The PDK used here is ASAP7 with modified .lib files: the timing, capacitance and power values were changed, while the .lef, .gds and wire RC files are unchanged. All results below are for the modified .lib, and differ from what the original PDK gives.

==> src/rtl/fp4_fft_pkg.sv <==
// Shared constants and read-side state encoding for the FP4 FFT ping-pong
// sample memory sequencer.
package fp4_fft_pkg;

    localparam int FP4_ADDR_W = 5;
    localparam int FP4_DEPTH  = 2 ** FP4_ADDR_W;
    localparam int FP4_DATA_W = 8;

    typedef logic [1:0] rd_state_t;

    localparam rd_state_t R_IDLE    = 2'd0;
    localparam rd_state_t R_STREAM  = 2'd1;
    localparam rd_state_t R_COMPUTE = 2'd2;

endpackage : fp4_fft_pkg

==> src/rtl/fp4_fft_bitrev.sv <==
// Combinational address bit-reversal over ADDR_W bits. Used to store each
// frame in decimation-in-time input order.
module fp4_fft_bitrev #(
    parameter int ADDR_W = 5
) (
    input  logic [ADDR_W-1:0] addr_in,
    output logic [ADDR_W-1:0] addr_out
);

    // Mirror the index bits: LSB of the natural index becomes the MSB.
    always_comb begin
        addr_out = {ADDR_W{1'b0}};
        for (int i = 0; i < ADDR_W; i++) begin
            addr_out[i] = addr_in[ADDR_W-1-i];
        end
    end

endmodule : fp4_fft_bitrev

==> src/rtl/fp4_fft_pingpong_ctrl.sv <==
// Sequencer for the FP4 FFT ping-pong sample memory.
// Fills one bank from the source stream while the other bank is burst out to
// the FFT engine; banks swap once a frame is full and the engine is free.
// Optional build macro FP4_FFT_BITREV_EN: write addresses are bit-reversed
// so each bank holds its frame in DIT input order (smp_index stays in
// memory order).
module fp4_fft_pingpong_ctrl
    import fp4_fft_pkg::*;
#(
    parameter int ADDR_W = FP4_ADDR_W,
    parameter int DATA_W = FP4_DATA_W
) (
    input  logic              clk,
    input  logic              rst,
    input  logic              in_valid,
    input  logic [DATA_W-1:0] in_data,
    output logic              in_ready,
    output logic              wr_en_1,
    output logic [ADDR_W-1:0] wr_addr_1,
    output logic [DATA_W-1:0] wr_data_1,
    output logic              bank_sel,
    output logic [ADDR_W-1:0] rd_addr_0,
    input  logic [DATA_W-1:0] rd_data_0,
    output logic              smp_valid,
    output logic [DATA_W-1:0] smp_data,
    output logic [ADDR_W-1:0] smp_index,
    input  logic              proc_done,
    output logic              busy,
    output logic [7:0]        frame_cnt
);

    localparam logic [ADDR_W-1:0] CNT_ZERO = {ADDR_W{1'b0}};
    localparam logic [ADDR_W-1:0] CNT_ONE  = {{(ADDR_W-1){1'b0}}, 1'b1};
    localparam logic [ADDR_W-1:0] CNT_LAST = {ADDR_W{1'b1}};

    logic [ADDR_W-1:0] wr_cnt;
    logic [ADDR_W-1:0] wr_cnt_nxt;
    logic              fill_full;
    logic              fill_full_nxt;
    rd_state_t         rd_state;
    rd_state_t         rd_state_nxt;
    logic [ADDR_W-1:0] rd_cnt;
    logic [ADDR_W-1:0] rd_cnt_nxt;
    logic              bank_sel_nxt;
    logic [7:0]        frame_cnt_nxt;
    logic              accept;
    logic              swap;
    logic [ADDR_W-1:0] wr_addr_map;

`ifdef FP4_FFT_BITREV_EN
    fp4_fft_bitrev #(
        .ADDR_W (ADDR_W)
    ) u_bitrev (
        .addr_in  (wr_cnt),
        .addr_out (wr_addr_map)
    );
`else
    assign wr_addr_map = wr_cnt;
`endif

    // in_ready is a flop, so it already reflects this cycle's fill_full.
    assign accept = in_valid & in_ready;
    assign swap   = fill_full & (rd_state == R_IDLE);

    // The read address is the read counter itself; it holds outside streaming.
    assign rd_addr_0 = rd_cnt;
    // Memory data already has the 1-cycle latency that smp_valid/index model.
    assign smp_data  = rd_data_0;

    // Write-side next state: advance on accept, mark the bank full on the last slot.
    always_comb begin
        wr_cnt_nxt    = wr_cnt;
        fill_full_nxt = fill_full;
        if (swap) begin
            fill_full_nxt = 1'b0;
        end else if (accept) begin
            wr_cnt_nxt = wr_cnt + CNT_ONE;
            if (wr_cnt == CNT_LAST) begin
                fill_full_nxt = 1'b1;
            end else begin
                fill_full_nxt = fill_full;
            end
        end else begin
            wr_cnt_nxt    = wr_cnt;
            fill_full_nxt = fill_full;
        end
    end

    // Read FSM next state, including the bank swap taken from R_IDLE.
    always_comb begin
        rd_state_nxt  = rd_state;
        rd_cnt_nxt    = rd_cnt;
        bank_sel_nxt  = bank_sel;
        frame_cnt_nxt = frame_cnt;
        case (rd_state)
            R_IDLE: begin
                if (fill_full) begin
                    rd_state_nxt  = R_STREAM;
                    rd_cnt_nxt    = CNT_ZERO;
                    bank_sel_nxt  = ~bank_sel;
                    frame_cnt_nxt = frame_cnt + 8'd1;
                end else begin
                    rd_state_nxt = R_IDLE;
                end
            end
            R_STREAM: begin
                if (rd_cnt == CNT_LAST) begin
                    rd_state_nxt = R_COMPUTE;
                end else begin
                    rd_cnt_nxt = rd_cnt + CNT_ONE;
                end
            end
            R_COMPUTE: begin
                if (proc_done) begin
                    rd_state_nxt = R_IDLE;
                end else begin
                    rd_state_nxt = R_COMPUTE;
                end
            end
            default: begin
                rd_state_nxt = R_IDLE;
            end
        endcase
    end

    // Write-side state and the registered memory write port.
    always_ff @(posedge clk or negedge rst) begin
        if (!rst) begin
            wr_cnt    <= CNT_ZERO;
            fill_full <= 1'b0;
            in_ready  <= 1'b0;
            wr_en_1   <= 1'b0;
            wr_addr_1 <= CNT_ZERO;
            wr_data_1 <= {DATA_W{1'b0}};
        end else begin
            wr_cnt    <= wr_cnt_nxt;
            fill_full <= fill_full_nxt;
            in_ready  <= ~fill_full_nxt;
            wr_en_1   <= accept;
            if (accept) begin
                wr_addr_1 <= wr_addr_map;
                wr_data_1 <= in_data;
            end else begin
                wr_addr_1 <= wr_addr_1;
                wr_data_1 <= wr_data_1;
            end
        end
    end

    // Read-side state, bank select, frame counter and engine-facing flags.
    always_ff @(posedge clk or negedge rst) begin
        if (!rst) begin
            rd_state  <= R_IDLE;
            rd_cnt    <= CNT_ZERO;
            bank_sel  <= 1'b0;
            frame_cnt <= 8'd0;
            smp_valid <= 1'b0;
            smp_index <= CNT_ZERO;
            busy      <= 1'b0;
        end else begin
            rd_state  <= rd_state_nxt;
            rd_cnt    <= rd_cnt_nxt;
            bank_sel  <= bank_sel_nxt;
            frame_cnt <= frame_cnt_nxt;
            smp_valid <= (rd_state == R_STREAM);
            smp_index <= rd_cnt;
            busy      <= (rd_state_nxt != R_IDLE);
        end
    end

endmodule : fp4_fft_pingpong_ctrl

==> config.mk <==
export PLATFORM = asap7
export DESIGN_NAME = fp4_fft_pingpong_ctrl
export DESIGN_NICKNAME = d
export VERILOG_FILES = /design/src/rtl/fp4_fft_pkg.sv /design/src/rtl/fp4_fft_bitrev.sv /design/src/rtl/fp4_fft_pingpong_ctrl.sv
export SDC_FILE = /design/constraint.sdc
export NUM_CORES = 1
export LEC_CHECK = 0
export ABC_AREA = 1
export BC_NLDM_LIB_FILES = /design/modified/asap7sc7p5t_AO_RVT_FF_nldm_211120.lib /design/modified/asap7sc7p5t_INVBUF_RVT_FF_nldm_220122.lib /design/modified/asap7sc7p5t_OA_RVT_FF_nldm_211120.lib /design/modified/asap7sc7p5t_SIMPLE_RVT_FF_nldm_211120.lib /design/modified/asap7sc7p5t_SEQ_RVT_FF_nldm_220123.lib
export BUFFER_PORTS_ARGS = -buffer_cell BUFx2_ASAP7_75t_R
export CORE_UTILIZATION = 50
export CORNER = BC
export DETAILED_ROUTE_END_ITERATION = 7
export GPL_TIMING_DRIVEN = 0
export PLACE_DENSITY = 0.84
export SLEW_MARGIN = 25
export SYNTH_ARGS = -nofsm -noshare
export SYNTH_HDL_FRONTEND = slang
export SYNTH_SLANG_ARGS = --single-unit
==> constraint.sdc <==
# times in ps, capacitances in fF
create_clock -name clk -period 300 [get_ports clk]
set_input_delay 60 -clock clk [delete_from_list [all_inputs] [get_ports clk]]
set_output_delay 60 -clock clk [all_outputs]
set_load 2 [all_outputs]
==> asap7_excerpts/config.mk <==
# From asap7/config.mk (excerpt)
# The design's config.mk overrides what is set with ?=.
export DONT_USE_CELLS          = *x1p*_ASAP7* *xp*_ASAP7*
export DONT_USE_CELLS          += SDF* ICG*
export IO_PLACER_H             ?= M4
export IO_PLACER_V             ?= M5
export MIN_ROUTING_LAYER       ?= M2
export MIN_CLK_ROUTING_LAYER   ?= M4
export MAX_ROUTING_LAYER       ?= M7
==> asap7_excerpts/tech.lef <==
# From asap7/lef/asap7_tech_1x_201209.lef (excerpt)
LAYER M1
  TYPE ROUTING ;
  DIRECTION VERTICAL ;
  PITCH 0.036 ;
  WIDTH 0.018 ;
END M1
LAYER M2
  TYPE ROUTING ;
  DIRECTION HORIZONTAL ;
  WIDTH 0.018 ;
  PITCH 0.045 0.036 ;
END M2
LAYER M3
  TYPE ROUTING ;
  DIRECTION VERTICAL ;
  PITCH 0.036 ;
  WIDTH 0.018 ;
END M3
LAYER M4
  TYPE ROUTING ;
  DIRECTION HORIZONTAL ;
  PITCH 0.048 ;
  WIDTH 0.024 ;
END M4
LAYER M5
  TYPE ROUTING ;
  DIRECTION VERTICAL ;
  PITCH 0.048 ;
  WIDTH 0.024 ;
END M5
LAYER M6
  TYPE ROUTING ;
  DIRECTION HORIZONTAL ;
  PITCH 0.064 ;
  WIDTH 0.032 ;
END M6
LAYER M7
  TYPE ROUTING ;
  DIRECTION VERTICAL ;
  PITCH 0.064 ;
  WIDTH 0.032 ;
  TYPE ROUTING ;
  DIRECTION VERTICAL ;
END M7
# From asap7/lef/asap7sc7p5t_28_R_1x_220121a.lef (excerpt)
SITE asap7sc7p5t
  CLASS CORE ;
  SIZE 0.054 BY 0.270 ;
END asap7sc7p5t
==> asap7_excerpts/setRC.tcl <==
# From asap7/setRC.tcl (excerpt)
# kohm/um and fF/um, for estimates until the routed wires are extracted.
set_layer_rc -layer M2 -resistance 4.62311E-02 -capacitance 1.84542E-01
set_layer_rc -layer M3 -resistance 3.63251E-02 -capacitance 1.53955E-01
set_layer_rc -layer M4 -resistance 2.03083E-02 -capacitance 1.89434E-01
set_layer_rc -layer M5 -resistance 1.93005E-02 -capacitance 1.71593E-01
set_layer_rc -layer M6 -resistance 1.18619E-02 -capacitance 1.76146E-01
set_layer_rc -layer M7 -resistance 1.25311E-02 -capacitance 1.47030E-01
set_wire_rc -signal -resistance 3.23151E-02 -capacitance 1.73323E-01
set_wire_rc -clock -resistance 5.13971E-02 -capacitance 1.44549E-01
==> asap7_excerpts/modified/cells.lib <==
/* modified .lib: these are not the original PDK's values */
/* An excerpt, not the whole library; the values are the modified ones that the flow read. Cells:
   for some kinds of gate, the type with the most total area after synthesis of run 1. It also
   covers part of the worst setup path after synthesis of run 1. Some of that path's arcs have their
   delay table, with only the index points near the path's slews and loads. Further tables are
   examples, with their first few index points only. All files have the units and conditions of the
   first. Everything else is left out. */
/* /design/modified/asap7sc7p5t_AO_RVT_FF_nldm_211120.lib (modified) */
library (asap7sc7p5t_AO_RVT_FF_nldm_211120) {
  delay_model : table_lookup;
  capacitive_load_unit (1,ff);
  leakage_power_unit : "1pW";
  time_unit : "1ps";
  voltage_unit : "1V";
  input_threshold_pct_fall : 50;
  input_threshold_pct_rise : 50;
  nom_voltage : 0.77;
  output_threshold_pct_fall : 50;
  output_threshold_pct_rise : 50;
  slew_lower_threshold_pct_fall : 10;
  slew_lower_threshold_pct_rise : 10;
  slew_upper_threshold_pct_fall : 90;
  slew_upper_threshold_pct_rise : 90;
  lu_table_template (delay_template_7x7_x1) {
    variable_1 : input_net_transition;
    variable_2 : total_output_net_capacitance;
  }
  cell (AO21x1_ASAP7_75t_R) {
    area : 0.08748;
    leakage_power () {
      value : 59.871;
    }
    pin (Y) {
      direction : output;
      function : "(A1 * A2) + (B)";
      timing () {
        related_pin : "A1";
        timing_sense : positive_unate;
        timing_type : combinational;
        cell_rise (delay_template_7x7_x1) {
          index_1 ("5, 10, 20");
          index_2 ("0.72, 1.44, 2.88");
          values ( \
            "12.9208, 15.3044, 19.5738", \
            "13.8408, 16.2283, 20.492", \
            "15.364, 17.7952, 22.1043" \
          );
        }
      }
    }
    pin (A1) {
      direction : input;
      capacitance : 0.713009;
    }
    pin (A2) {
      direction : input;
      capacitance : 0.729299;
    }
    pin (B) {
      direction : input;
      capacitance : 0.729632;
    }
  }
}
/* /design/modified/asap7sc7p5t_INVBUF_RVT_FF_nldm_220122.lib (modified) */
library (asap7sc7p5t_INVBUF_RVT_FF_nldm_211120) {
  lu_table_template (delay_template_7x7_x1) {
    variable_1 : input_net_transition;
    variable_2 : total_output_net_capacitance;
  }
  cell (BUFx2_ASAP7_75t_R) {
    area : 0.0729;
    leakage_power () {
      value : 107.853;
    }
    pin (Y) {
      direction : output;
      function : "A";
      timing () {
        related_pin : "A";
        timing_sense : positive_unate;
        timing_type : combinational;
        cell_rise (delay_template_7x7_x1) {
          index_1 ("5, 10");
          index_2 ("1.44, 2.88");
          values ( \
            "13.988, 16.5089", \
            "15.6688, 18.1833" \
          );
        }
      }
    }
    pin (A) {
      direction : input;
      capacitance : 0.525108;
    }
  }
  cell (INVx1_ASAP7_75t_R) {
    area : 0.04374;
    leakage_power () {
      value : 29.0284;
    }
    pin (Y) {
      direction : output;
      function : "!A";
    }
    pin (A) {
      direction : input;
      capacitance : 0.663205;
    }
  }
  cell (INVx4_ASAP7_75t_R) {
    area : 0.08748;
    pin (Y) {
      direction : output;
      function : "!A";
      timing () {
        related_pin : "A";
        timing_sense : negative_unate;
        timing_type : combinational;
        cell_rise (delay_template_7x7_x1) {
          index_1 ("20, 40, 80, 160");
          index_2 ("2.88, 5.76");
          values ( \
            "10.5426, 14.3126", \
            "13.9711, 18.9517", \
            "18.7256, 25.5276", \
            "25.8019, 34.6854" \
          );
        }
      }
    }
    pin (A) {
      direction : input;
      capacitance : 2.5155;
    }
  }
}
/* /design/modified/asap7sc7p5t_OA_RVT_FF_nldm_211120.lib (modified) */
library (asap7sc7p5t_OA_RVT_FF_nldm_211120) {
  lu_table_template (delay_template_7x7_x1) {
    variable_1 : input_net_transition;
    variable_2 : total_output_net_capacitance;
  }
  cell (OAI21x1_ASAP7_75t_R) {
    area : 0.11664;
    leakage_power () {
      value : 69.5967;
    }
    pin (Y) {
      direction : output;
      function : "(!A1 * !A2) + (!B)";
      timing () {
        related_pin : "A1";
        timing_sense : negative_unate;
        timing_type : combinational;
        cell_rise (delay_template_7x7_x1) {
          index_1 ("5, 10, 20");
          index_2 ("0.72, 1.44");
          values ( \
            "7.70034, 9.63544", \
            "9.22082, 11.1256", \
            "11.7583, 14.1142" \
          );
        }
      }
    }
    pin (A1) {
      direction : input;
      capacitance : 1.43748;
    }
    pin (A2) {
      direction : input;
      capacitance : 1.25155;
    }
    pin (B) {
      direction : input;
      capacitance : 1.59951;
    }
  }
}
/* /design/modified/asap7sc7p5t_SIMPLE_RVT_FF_nldm_211120.lib (modified) */
library (asap7sc7p5t_SIMPLE_RVT_FF_nldm_250407) {
  lu_table_template (delay_template_7x7) {
    variable_1 : input_net_transition;
    variable_2 : total_output_net_capacitance;
  }
  power_lut_template (power_template_7x7) {
    variable_1 : input_transition_time;
    variable_2 : total_output_net_capacitance;
  }
  cell (AND3x1_ASAP7_75t_R) {
    area : 0.08748;
    cell_leakage_power : 61.903;
    leakage_power () {
      value : 61.903;
    }
    pin (Y) {
      direction : output;
      function : "(A * B * C)";
      timing () {
        related_pin : "A";
        timing_sense : positive_unate;
        timing_type : combinational;
        cell_rise (delay_template_7x7) {
          index_1 ("5, 10");
          index_2 ("0.72, 1.44, 2.88");
          values ( \
            "17.4775, 20.318, 25.1684", \
            "18.8708, 21.6956, 26.5384" \
          );
        }
      }
    }
    pin (A) {
      direction : input;
      capacitance : 0.725187;
    }
    pin (B) {
      direction : input;
      capacitance : 0.679816;
    }
    pin (C) {
      direction : input;
      capacitance : 0.716413;
    }
  }
  cell (NAND2x1_ASAP7_75t_R) {
    area : 0.08748;
    cell_leakage_power : 80.3251;
    leakage_power () {
      value : 80.3251;
    }
    pin (Y) {
      direction : output;
      function : "(!A) + (!B)";
      timing () {
        related_pin : "B";
        timing_sense : negative_unate;
        timing_type : combinational;
        cell_rise (delay_template_7x7) {
          index_1 ("40, 80");
          index_2 ("2.88, 5.76");
          values ( \
            "32.8304, 45.9166", \
            "44.1852, 61.5076" \
          );
        }
      }
    }
    pin (A) {
      direction : input;
      capacitance : 1.29478;
    }
    pin (B) {
      direction : input;
      capacitance : 1.29666;
    }
  }
  cell (NOR2x1_ASAP7_75t_R) {
    area : 0.08748;
    cell_leakage_power : 69.7268;
    leakage_power () {
      value : 69.7268;
    }
    pin (Y) {
      direction : output;
      function : "(!A * !B)";
      internal_power () {
        related_pin : "B";
        rise_power (power_template_7x7) {
          index_1 ("5, 10");
          index_2 ("0.72, 1.44");
          values ( \
            "0.501188, 0.512771", \
            "0.488311, 0.497916" \
          );
        }
      }
    }
    pin (A) {
      direction : input;
      capacitance : 1.04586;
    }
    pin (B) {
      direction : input;
      capacitance : 1.06002;
    }
  }
  cell (NOR3x1_ASAP7_75t_R) {
    area : 0.16038;
    pin (Y) {
      direction : output;
      function : "(!A * !B * !C)";
      timing () {
        related_pin : "A";
        timing_sense : negative_unate;
        timing_type : combinational;
        cell_fall (delay_template_7x7) {
          index_1 ("20, 40");
          index_2 ("1.44, 2.88");
          values ( \
            "12.3701, 16.4463", \
            "15.6622, 20.9519" \
          );
        }
      }
    }
    pin (A) {
      direction : input;
      capacitance : 1.37782;
    }
    pin (B) {
      direction : input;
      capacitance : 1.34063;
    }
    pin (C) {
      direction : input;
      capacitance : 1.30291;
    }
  }
  cell (NOR3x2_ASAP7_75t_R) {
    area : 0.2916;
    pin (Y) {
      direction : output;
      function : "(!A * !B * !C)";
      timing () {
        related_pin : "A";
        timing_sense : negative_unate;
        timing_type : combinational;
        cell_fall (delay_template_7x7) {
          index_1 ("20, 40, 80");
          index_2 ("5.76, 11.52");
          values ( \
            "16.7253, 23.6597", \
            "21.2628, 29.6643", \
            "27.4066, 38.3601" \
          );
        }
      }
    }
    pin (A) {
      direction : input;
      capacitance : 2.78445;
    }
    pin (B) {
      direction : input;
      capacitance : 2.72202;
    }
    pin (C) {
      direction : input;
      capacitance : 2.5266;
    }
  }
  cell (TIEHIx1_ASAP7_75t_R) {
    area : 0.04374;
    cell_leakage_power : 0.821604;
    leakage_power () {
      value : 0.821604;
    }
    pin (H) {
      direction : output;
      function : "1";
    }
  }
  cell (XOR2x2_ASAP7_75t_R) {
    area : 0.16038;
    cell_leakage_power : 198.727;
    leakage_power () {
      value : 198.727;
    }
    pin (Y) {
      direction : output;
      function : "(A * !B) + (!A * B)";
      timing () {
        related_pin : "A";
        timing_sense : non_unate;
        timing_type : combinational;
        cell_rise (delay_template_7x7) {
          index_1 ("20, 40, 80");
          index_2 ("1.44, 2.88");
          values ( \
            "27.8302, 30.4898", \
            "31.7025, 34.341", \
            "37.3822, 40.0279" \
          );
        }
      }
      internal_power () {
        related_pin : "B";
        rise_power (power_template_7x7) {
          index_1 ("5, 10");
          index_2 ("1.44, 2.88, 5.76");
          values ( \
            "1.11579, 1.12745, 1.14668", \
            "1.10523, 1.11924, 1.13445" \
          );
        }
      }
    }
    pin (A) {
      direction : input;
      capacitance : 0.975909;
    }
    pin (B) {
      direction : input;
      capacitance : 1.06011;
    }
  }
}
/* /design/modified/asap7sc7p5t_SEQ_RVT_FF_nldm_220123.lib (modified) */
library (asap7sc7p5t_SEQ_RVT_FF_nldm_220123) {
  lu_table_template (delay_template_7x7) {
    variable_1 : input_net_transition;
    variable_2 : total_output_net_capacitance;
  }
  power_lut_template (passive_power_template_7x1) {
    variable_1 : input_transition_time;
  }
  cell (DFFASRHQNx1_ASAP7_75t_R) {
    area : 0.37908;
    leakage_power () {
      value : 154.444;
    }
    pin (QN) {
      direction : output;
      function : "IQN";
      timing () {
        related_pin : "CLK";
        timing_sense : non_unate;
        timing_type : rising_edge;
        cell_fall (delay_template_7x7) {
          index_1 ("5, 10");
          index_2 ("2.88, 5.76");
          values ( \
            "71.5376, 86.2765", \
            "73.8906, 88.6251" \
          );
        }
      }
    }
    pin (CLK) {
      direction : input;
      capacitance : 0.56353;
      internal_power () {
        when : "(!D * !RESETN * !SETN * !QN)";
        rise_power (passive_power_template_7x1) {
          index_1 ("5, 10");
          values ( \
            "0.431505, 0.425261" \
          );
        }
      }
    }
    pin (D) {
      direction : input;
      capacitance : 0.69824;
    }
    pin (RESETN) {
      direction : input;
      capacitance : 0.899258;
    }
    pin (SETN) {
      direction : input;
      capacitance : 1.3042;
    }
    ff (IQN,IQNN) {
      clear : "!SETN";
      clocked_on : "CLK";
      next_state : "!D";
      preset : "!RESETN";
    }
  }
}
# results with the modified .lib
### The excerpt's cells in the synthesized netlist of run 1

Cells by type
* DFFASRHQNx1: count 44, area of all instances 16.680 um2
* NOR2x1: count 24, area of all instances 2.100 um2
* XOR2x2: count 13, area of all instances 2.085 um2
* INVx1: count 41, area of all instances 1.793 um2
* AO21x1: count 20, area of all instances 1.750 um2
* BUFx2: count 10, area of all instances 0.729 um2
* AND3x1: count 7, area of all instances 0.612 um2
* NOR3x1: count 2, area of all instances 0.321 um2
* NOR3x2: count 1, area of all instances 0.292 um2
* NAND2x1: count 3, area of all instances 0.262 um2
* OAI21x1: count 2, area of all instances 0.233 um2
* INVx4: count 2, area of all instances 0.175 um2
* TIEHIx1: count 1, area of all instances 0.044 um2
* other types (10): count 21, area of all instances 2.070 um2
* all cells: count 191, area of all instances 29.145 um2

### Slew, load and delay along the worst setup path after synthesis of run 1

OpenSTA, ideal clock, no wires.

* kind: register to register
* clock arrival at the launching flip-flop: 0.0 ps

Arc by arc
* DFFASRHQNx1: pins CLK to QN, transitions rise to fall, slew at the input 0.0 ps, output load 5.24 fF, cell delay 81.3 ps, arrival at the output 81.3 ps
* INVx4: pins A to Y, transitions fall to rise, slew at the input 58.1 ps, output load 3.51 fF, cell delay 17.4 ps, arrival at the output 98.7 ps
* NOR3x2: pins A to Y, transitions rise to fall, slew at the input 21.4 ps, output load 10.65 fF, cell delay 23.0 ps, arrival at the output 121.7 ps
* NAND2x1: pins B to Y, transitions fall to rise, slew at the input 40.9 ps, output load 2.92 fF, cell delay 33.3 ps, arrival at the output 154.9 ps
* NOR3x1: pins A to Y, transitions rise to fall, slew at the input 39.5 ps, output load 2.23 fF, cell delay 18.5 ps, arrival at the output 173.4 ps
* XOR2x2: pins A to Y, transitions fall to rise, slew at the input 24.0 ps, output load 0.70 fF, cell delay 27.2 ps, arrival at the output 200.6 ps

* data arrival time: 200.6 ps
* required time: 277.5 ps
* slack: 76.9 ps

# results with the modified .lib
==> results of run 1 <==
==> critical path, stage by stage, from the launching register on <==
cell         delay (ps)
DFFASRHQNx1          88
INVx1                27
BUFx2                23
==> power by group through the flow <==
stage          logic, uW  clock network (uW)  registers, uW
4_1_cts              373                 133            461
5_1_grt              389                 139            466
2_1_floorplan        282                   0            463
6_report             369                 130            461
3_3_place_gp         367                   0            467
3_5_place_dp         372                   0            470
==> area by class of cell <==
type                            count  area, um^2
Fill cell                         313        17.6
Sequential cell                    44        16.7
Multi-Input combinational cell     86        9.21
Timing Repair Buffer               55        4.01
Inverter                           50        2.48
Tie cell                           44        1.92
Tap cell                           54        1.57
Clock buffer                        7       0.787
Buffer                             10       0.729
Clock inverter                      1      0.0729
==> synthesized netlist by cell type, drive strengths merged <==
master      n
AND2        4
AND3        7
AND4        1
AO21       21
AOI21       3
BUF        10
DFFASRHQN  44
INV        50
NAND2       4
NOR2       26
NOR3        3
OA21        2
OAI21       2
TIEHI       1
XOR2       13
==> cells by family (layout without fill, tap and decap cells) <==
group,after synthesis,in the layout,synth area share [%]
AOI/OAI and AO/OA,28,28,9.05
xor gates and xnor gates,13,13,7.15
buffers and inverters,60,123,11.0
DFF,44,44,57.2
other,1,44,0.150
and+or+nand+nor,45,45,15.4
==> worst max path at each step <==
stage	start	end	slack (ps)	cells past startpoint
after floorplan	rd_state[0]	frame_cnt[5]	77	5
after global placement	rd_state[0]	frame_cnt[5]	69	5
after detailed placement	rd_state[0]	frame_cnt[5]	65	5
after CTS	rd_addr_0[0]	rd_addr_0[0]	56	2
after global routing	rd_addr_0[0]	rd_addr_0[0]	50	2
final	rd_addr_0[0]	rd_addr_0[0]	58	2
==> metal layers <==
layer  share of wire [%]  routed length (um)
M2                    33                 154
M3                    47                 214
M4                    12                  56
M5                   7.6                  35
M6                     0                   0
M7                     0                   0
==> registers in the layout, summed over array words and instances (netlist names) <==
register,cells
bank_sel,1
busy,1
fill_full,1
frame_cnt,8
in_ready,1
rd_addr_0,5
rd_state,2
smp_index,5
smp_valid,1
wr_addr_1,5
wr_addr_map,5
wr_data_1,8
wr_en_1,1
==> metrics by stage <==
step | cell area (um^2) | hold slack [ps] | power (uW) | cells
after floorplan | 31.0 | 34.1 | 745 | 234
after global placement | 36.6 | 62.4 | 835 | 343
after detailed placement | 36.6 | 65.3 | 841 | 343
after CTS | 37.5 | 16.8 | 967 | 351
after global routing | 37.5 | 13.8 | 993 | 351
final | 37.5 | 18.0 | 960 | 351
==> qor.csv, run 1 <==
metric,value,unit
worstMarginPinSlew,179,ps
cts_tree,done,
worstHoldStart,in_data[4],
tns,0,ps
min_period_over_period,80.8,%
finalMaxSlewViolations,0,
hpwlAfterDp,369,um
required,240,ps
switching_share,35.1,%
cts_setup_buffers,0,
pwr-share-comb,38.4,%
crit_arrival,182,ps
grtUsagem4,3.44,%
synth_area_leaders,"DFFASRHQNx1 (57%), NOR2x1 (7.2%), XOR2x2 (7.2%)",
p_sw,337,uW
avgViaCountPerCell,5.17,
grt_first_pass_wirelength,767,um
cp-end-kind,output port,
use_m3,12.6,%
die_w,9.63,um
grt_pass1_vias,1790,
postRouteAntennaNets,0,
post-place-ws,64.8,ps
clock_latency,44,ps
synth_top_area_share,57.2,%
seq_area_frac_synth,57.2,%
leakagePower,0.0171,uW
clk_pin_slew,34,ps
synth_cell_type_count,23,
final_cell_mix,"BUFx2 (70), DFFASRHQNx1 (44), TIEHIx1 (44)",
ys_warn_count,1,
status,completed,
fin_nets,316,
yosysTopAreaCell,DFFASRHQNx1,
num_antenna_cells,0,
ioPinCount,64,
grt_max_degree,45,
grt.total_usage,6.62,%
cts_buffers,5,
setup_viol,0,
overflow,0,
place.gp.congestion,0.503,
gr-max-usage-layer,M2,
hold_viol,0,
max_slew_margin,44.2,%
clock_power_share,13.6,%
gr-usage-m2,13.1,%
start_kind,register,
max_freq,4130,MHz
rr_endpoint,frame_cnt[5],
p_per_area,25600,mW/mm^2
min_path_type,primary input to register,
num_vias,1814,
clock_skew,3.76,ps
synth_area_per_cell,0.153,um^2
crit-reg2reg-launch,rd_state[0],
maxCapViolCount,0,
port_buffers,55,
drcViolationCount,0,
htreeDepth,2,
cts.sinks,44,
wl_per_cell,1.31,um
cts_hold_buf,0,
area_growth,28.6,%
cts_resized,0,
drive_gt1_share,36.0,%
period_needed,242,ps
initial_core_util,52.9,%
syn_inst,191,
final_common_cell,BUFx2,
critical_path_class,register to output port,
ys_seq_elements,44,
fp.dieArea,92.8,um^2
dr.first_iter.drc_count,39,
syn_area,29.1,um^2
fin_util,68.0,%
cp_max_fo,4,
routed_wl,460,um
first_pass_iters,4,
max-clock-path-buffers,2,
p_int,623,uW
cts_root_buf,BUFx2,
std_cell_rows,27,
hold_path_depth,2,
hold_end,wr_data_1[4],
setup_slack,57.6,ps
p_seq_share,48.0,%
coreArea,55.1,um^2
reg2reg_depth,5,
vdd_drop_max,0.00501,V
grt_setup_unrepaired,no,
r2r_slack,60,ps
fp.dieH,9.63,um
Power figures use the tool's default switching activity.
==> run 2, diff against run 1 <==
- CORE_UTILIZATION: 50 -> 48
- PLACE_DENSITY: 0.84 -> 0.85
- clock period: 300 -> 220 ps (I/O delays scaled with it)
# results with the modified .lib
==> run 2 against run 1 <==
Against the previous run: global-route usage fell by 0.088 points; combinational power grew 57%; clock-buffer cell count is the same; first-iteration DRC count fell by 77%; non-clock buffer count grew 25; critical path type is now register to register; largest power group unchanged.
==> qor.csv, run 2 (synthesis results as in run 1) <==
metric,value,unit
status,completed,
initial_core_util,49.9,%
finalMaxSlewViolations,0,
std_cell_rows,28,
gr-usage-m2,13.6,%
placed_area,36.7,um^2
clock_power_share,13.1,%
routed_wl,492,um
final_cell_mix,"BUFx2 (78), DFFASRHQNx1 (44), TIEHIx1 (44)",
required,247,ps
max_freq,4590,MHz
crit-reg2reg-launch,rd_state[1],
grt_setup_unrepaired,yes,
die_w,9.79,um
setup_viol,0,
start_kind,register,
first_pass_iters,2,
crit_arrival,245,ps
drcViolationCount,0,
cp_max_fo,4,
gr-max-usage-layer,M2,
grt_first_pass_wirelength,820,um
max_slew_margin,42.8,%
wl_per_cell,1.30,um
grt_max_degree,45,
coreArea,58.4,um^2
cts_root_buf,BUFx2,
num_antenna_cells,0,
critPathLaunch,rd_state[1],
fp.dieArea,95.9,um^2
avgViaCountPerCell,5.21,
max-clock-path-buffers,2,
ioPinCount,64,
num_vias,1969,
cts_buffers,5,
fin_area,40.0,um^2
htreeDepth,2,
maxCapViolCount,0,
vdd_drop_max,0.00742,V
p_int,895,uW
place.gp.congestion,0.530,
clk_pin_slew,36,ps
clock_skew,5.60,ps
p_seq_share,44.7,%
final_common_cell,BUFx2,
p_sw,477,uW
hold_viol,0,
worstMarginPinSlew,183,ps
critical_path_class,register to register,
clock_latency,46,ps
fin_nets,341,
min_period_over_period,99.0,%
pwr-share-comb,42.2,%
period_needed,218,ps
hpwlAfterDp,355,um
hold_ws,4.70,ps
leakagePower,0.0201,uW
top_regs,"frame_cnt (8), wr_data_1 (8)",
tns,0,ps
cts.sinks,44,
cts_tree,done,
p_per_area,34300,mW/mm^2
dr.first_iter.drc_count,9,
port_buffers,55,
area_growth,37.3,%
cp-end-kind,register,
switching_share,34.8,%
use_m3,12.3,%
fin_util,68.5,%
drive_gt1_share,41.9,%
fp.dieH,9.79,um
grtUsagem4,3.10,%
grt.total_usage,6.53,%
postRouteAntennaNets,0,
min_path_type,primary input to async pin,
grt_pass1_vias,1905,
overflow,0,
[run 2: cell count changes in the layout (fill, tap and decap cells not counted)]
cell | previous run | this run
AND3x1 | 7 | 5
AND3x4 | 0 | 2
BUFx2 | 70 | 78
BUFx3 | 0 | 15
BUFx6f | 0 | 2
NAND2x1 | 3 | 2
NAND2x2 | 1 | 2
[run 2: worst paths after layout]
path	to	slack [ps]	cells past startpoint
max	frame_cnt[5]	2	5
min	smp_index[3]	5	1
max reg2reg	frame_cnt[5]	2	5
min reg2reg	smp_index[1]	58	1
max in group asynchronous	frame_cnt[6]	165	1
min in group clk	wr_data_1[5]	14	3
[run 2: layout make-up]
type	instances	area, um^2
tie cells	44	1.92
flip-flops and latches	44	16.7
plain buffers	10	0.729
fillers	332	18.4
multi-input cells	86	9.51
well taps	56	1.63
inverters	50	2.48
clock inverters	1	0.0729
clock buffers	7	0.787
repair buffers	80	6.20
[run 2: power groups by stage]
stage	Sequential, uW	Combinational, uW	Clock (uW)
floorplan	632	385	0
global placement	638	501	0
detailed placement	640	507	0
CTS	615	556	183
global route	621	609	189
finish	614	579	180
[run 2: worst max-delay path, cell delays in order, from the launching register on]
cell,delay (ps)
DFFASRHQNx1,86
INVx4,17
NOR3x2,23
NAND2x2,27
NOR3x1,17
XOR2x2,28
[run 2: timing repair]
item / 4_1_cts / 5_1_grt
cloned: 0 / 0
hold buffers: 0 / 8
endpoints found under the setup margin: 13 / 8
setup buffers: 10 / 7
hold endpoints to repair: 0 / 8
pin swaps: 1 / 4
resized for setup: 0 / 3
[run 2: metal layers]
layer,routed length [um],vias to the layer above
M1,-,766
M2,181,1046
M3,228,120
M4,49,37
M5,33,0
M6,0,0
M7,0,-
[run 2: metrics by stage]
step           std cells  setup slack (ps)  power, uW
2_1_floorplan        234              3.93       1020
3_3_place_gp         345             -4.06       1140
3_5_place_dp         345             -5.75       1150
4_1_cts              363             0.540       1350
5_1_grt              378             -2.38       1420
6_report             378              2.11       1370
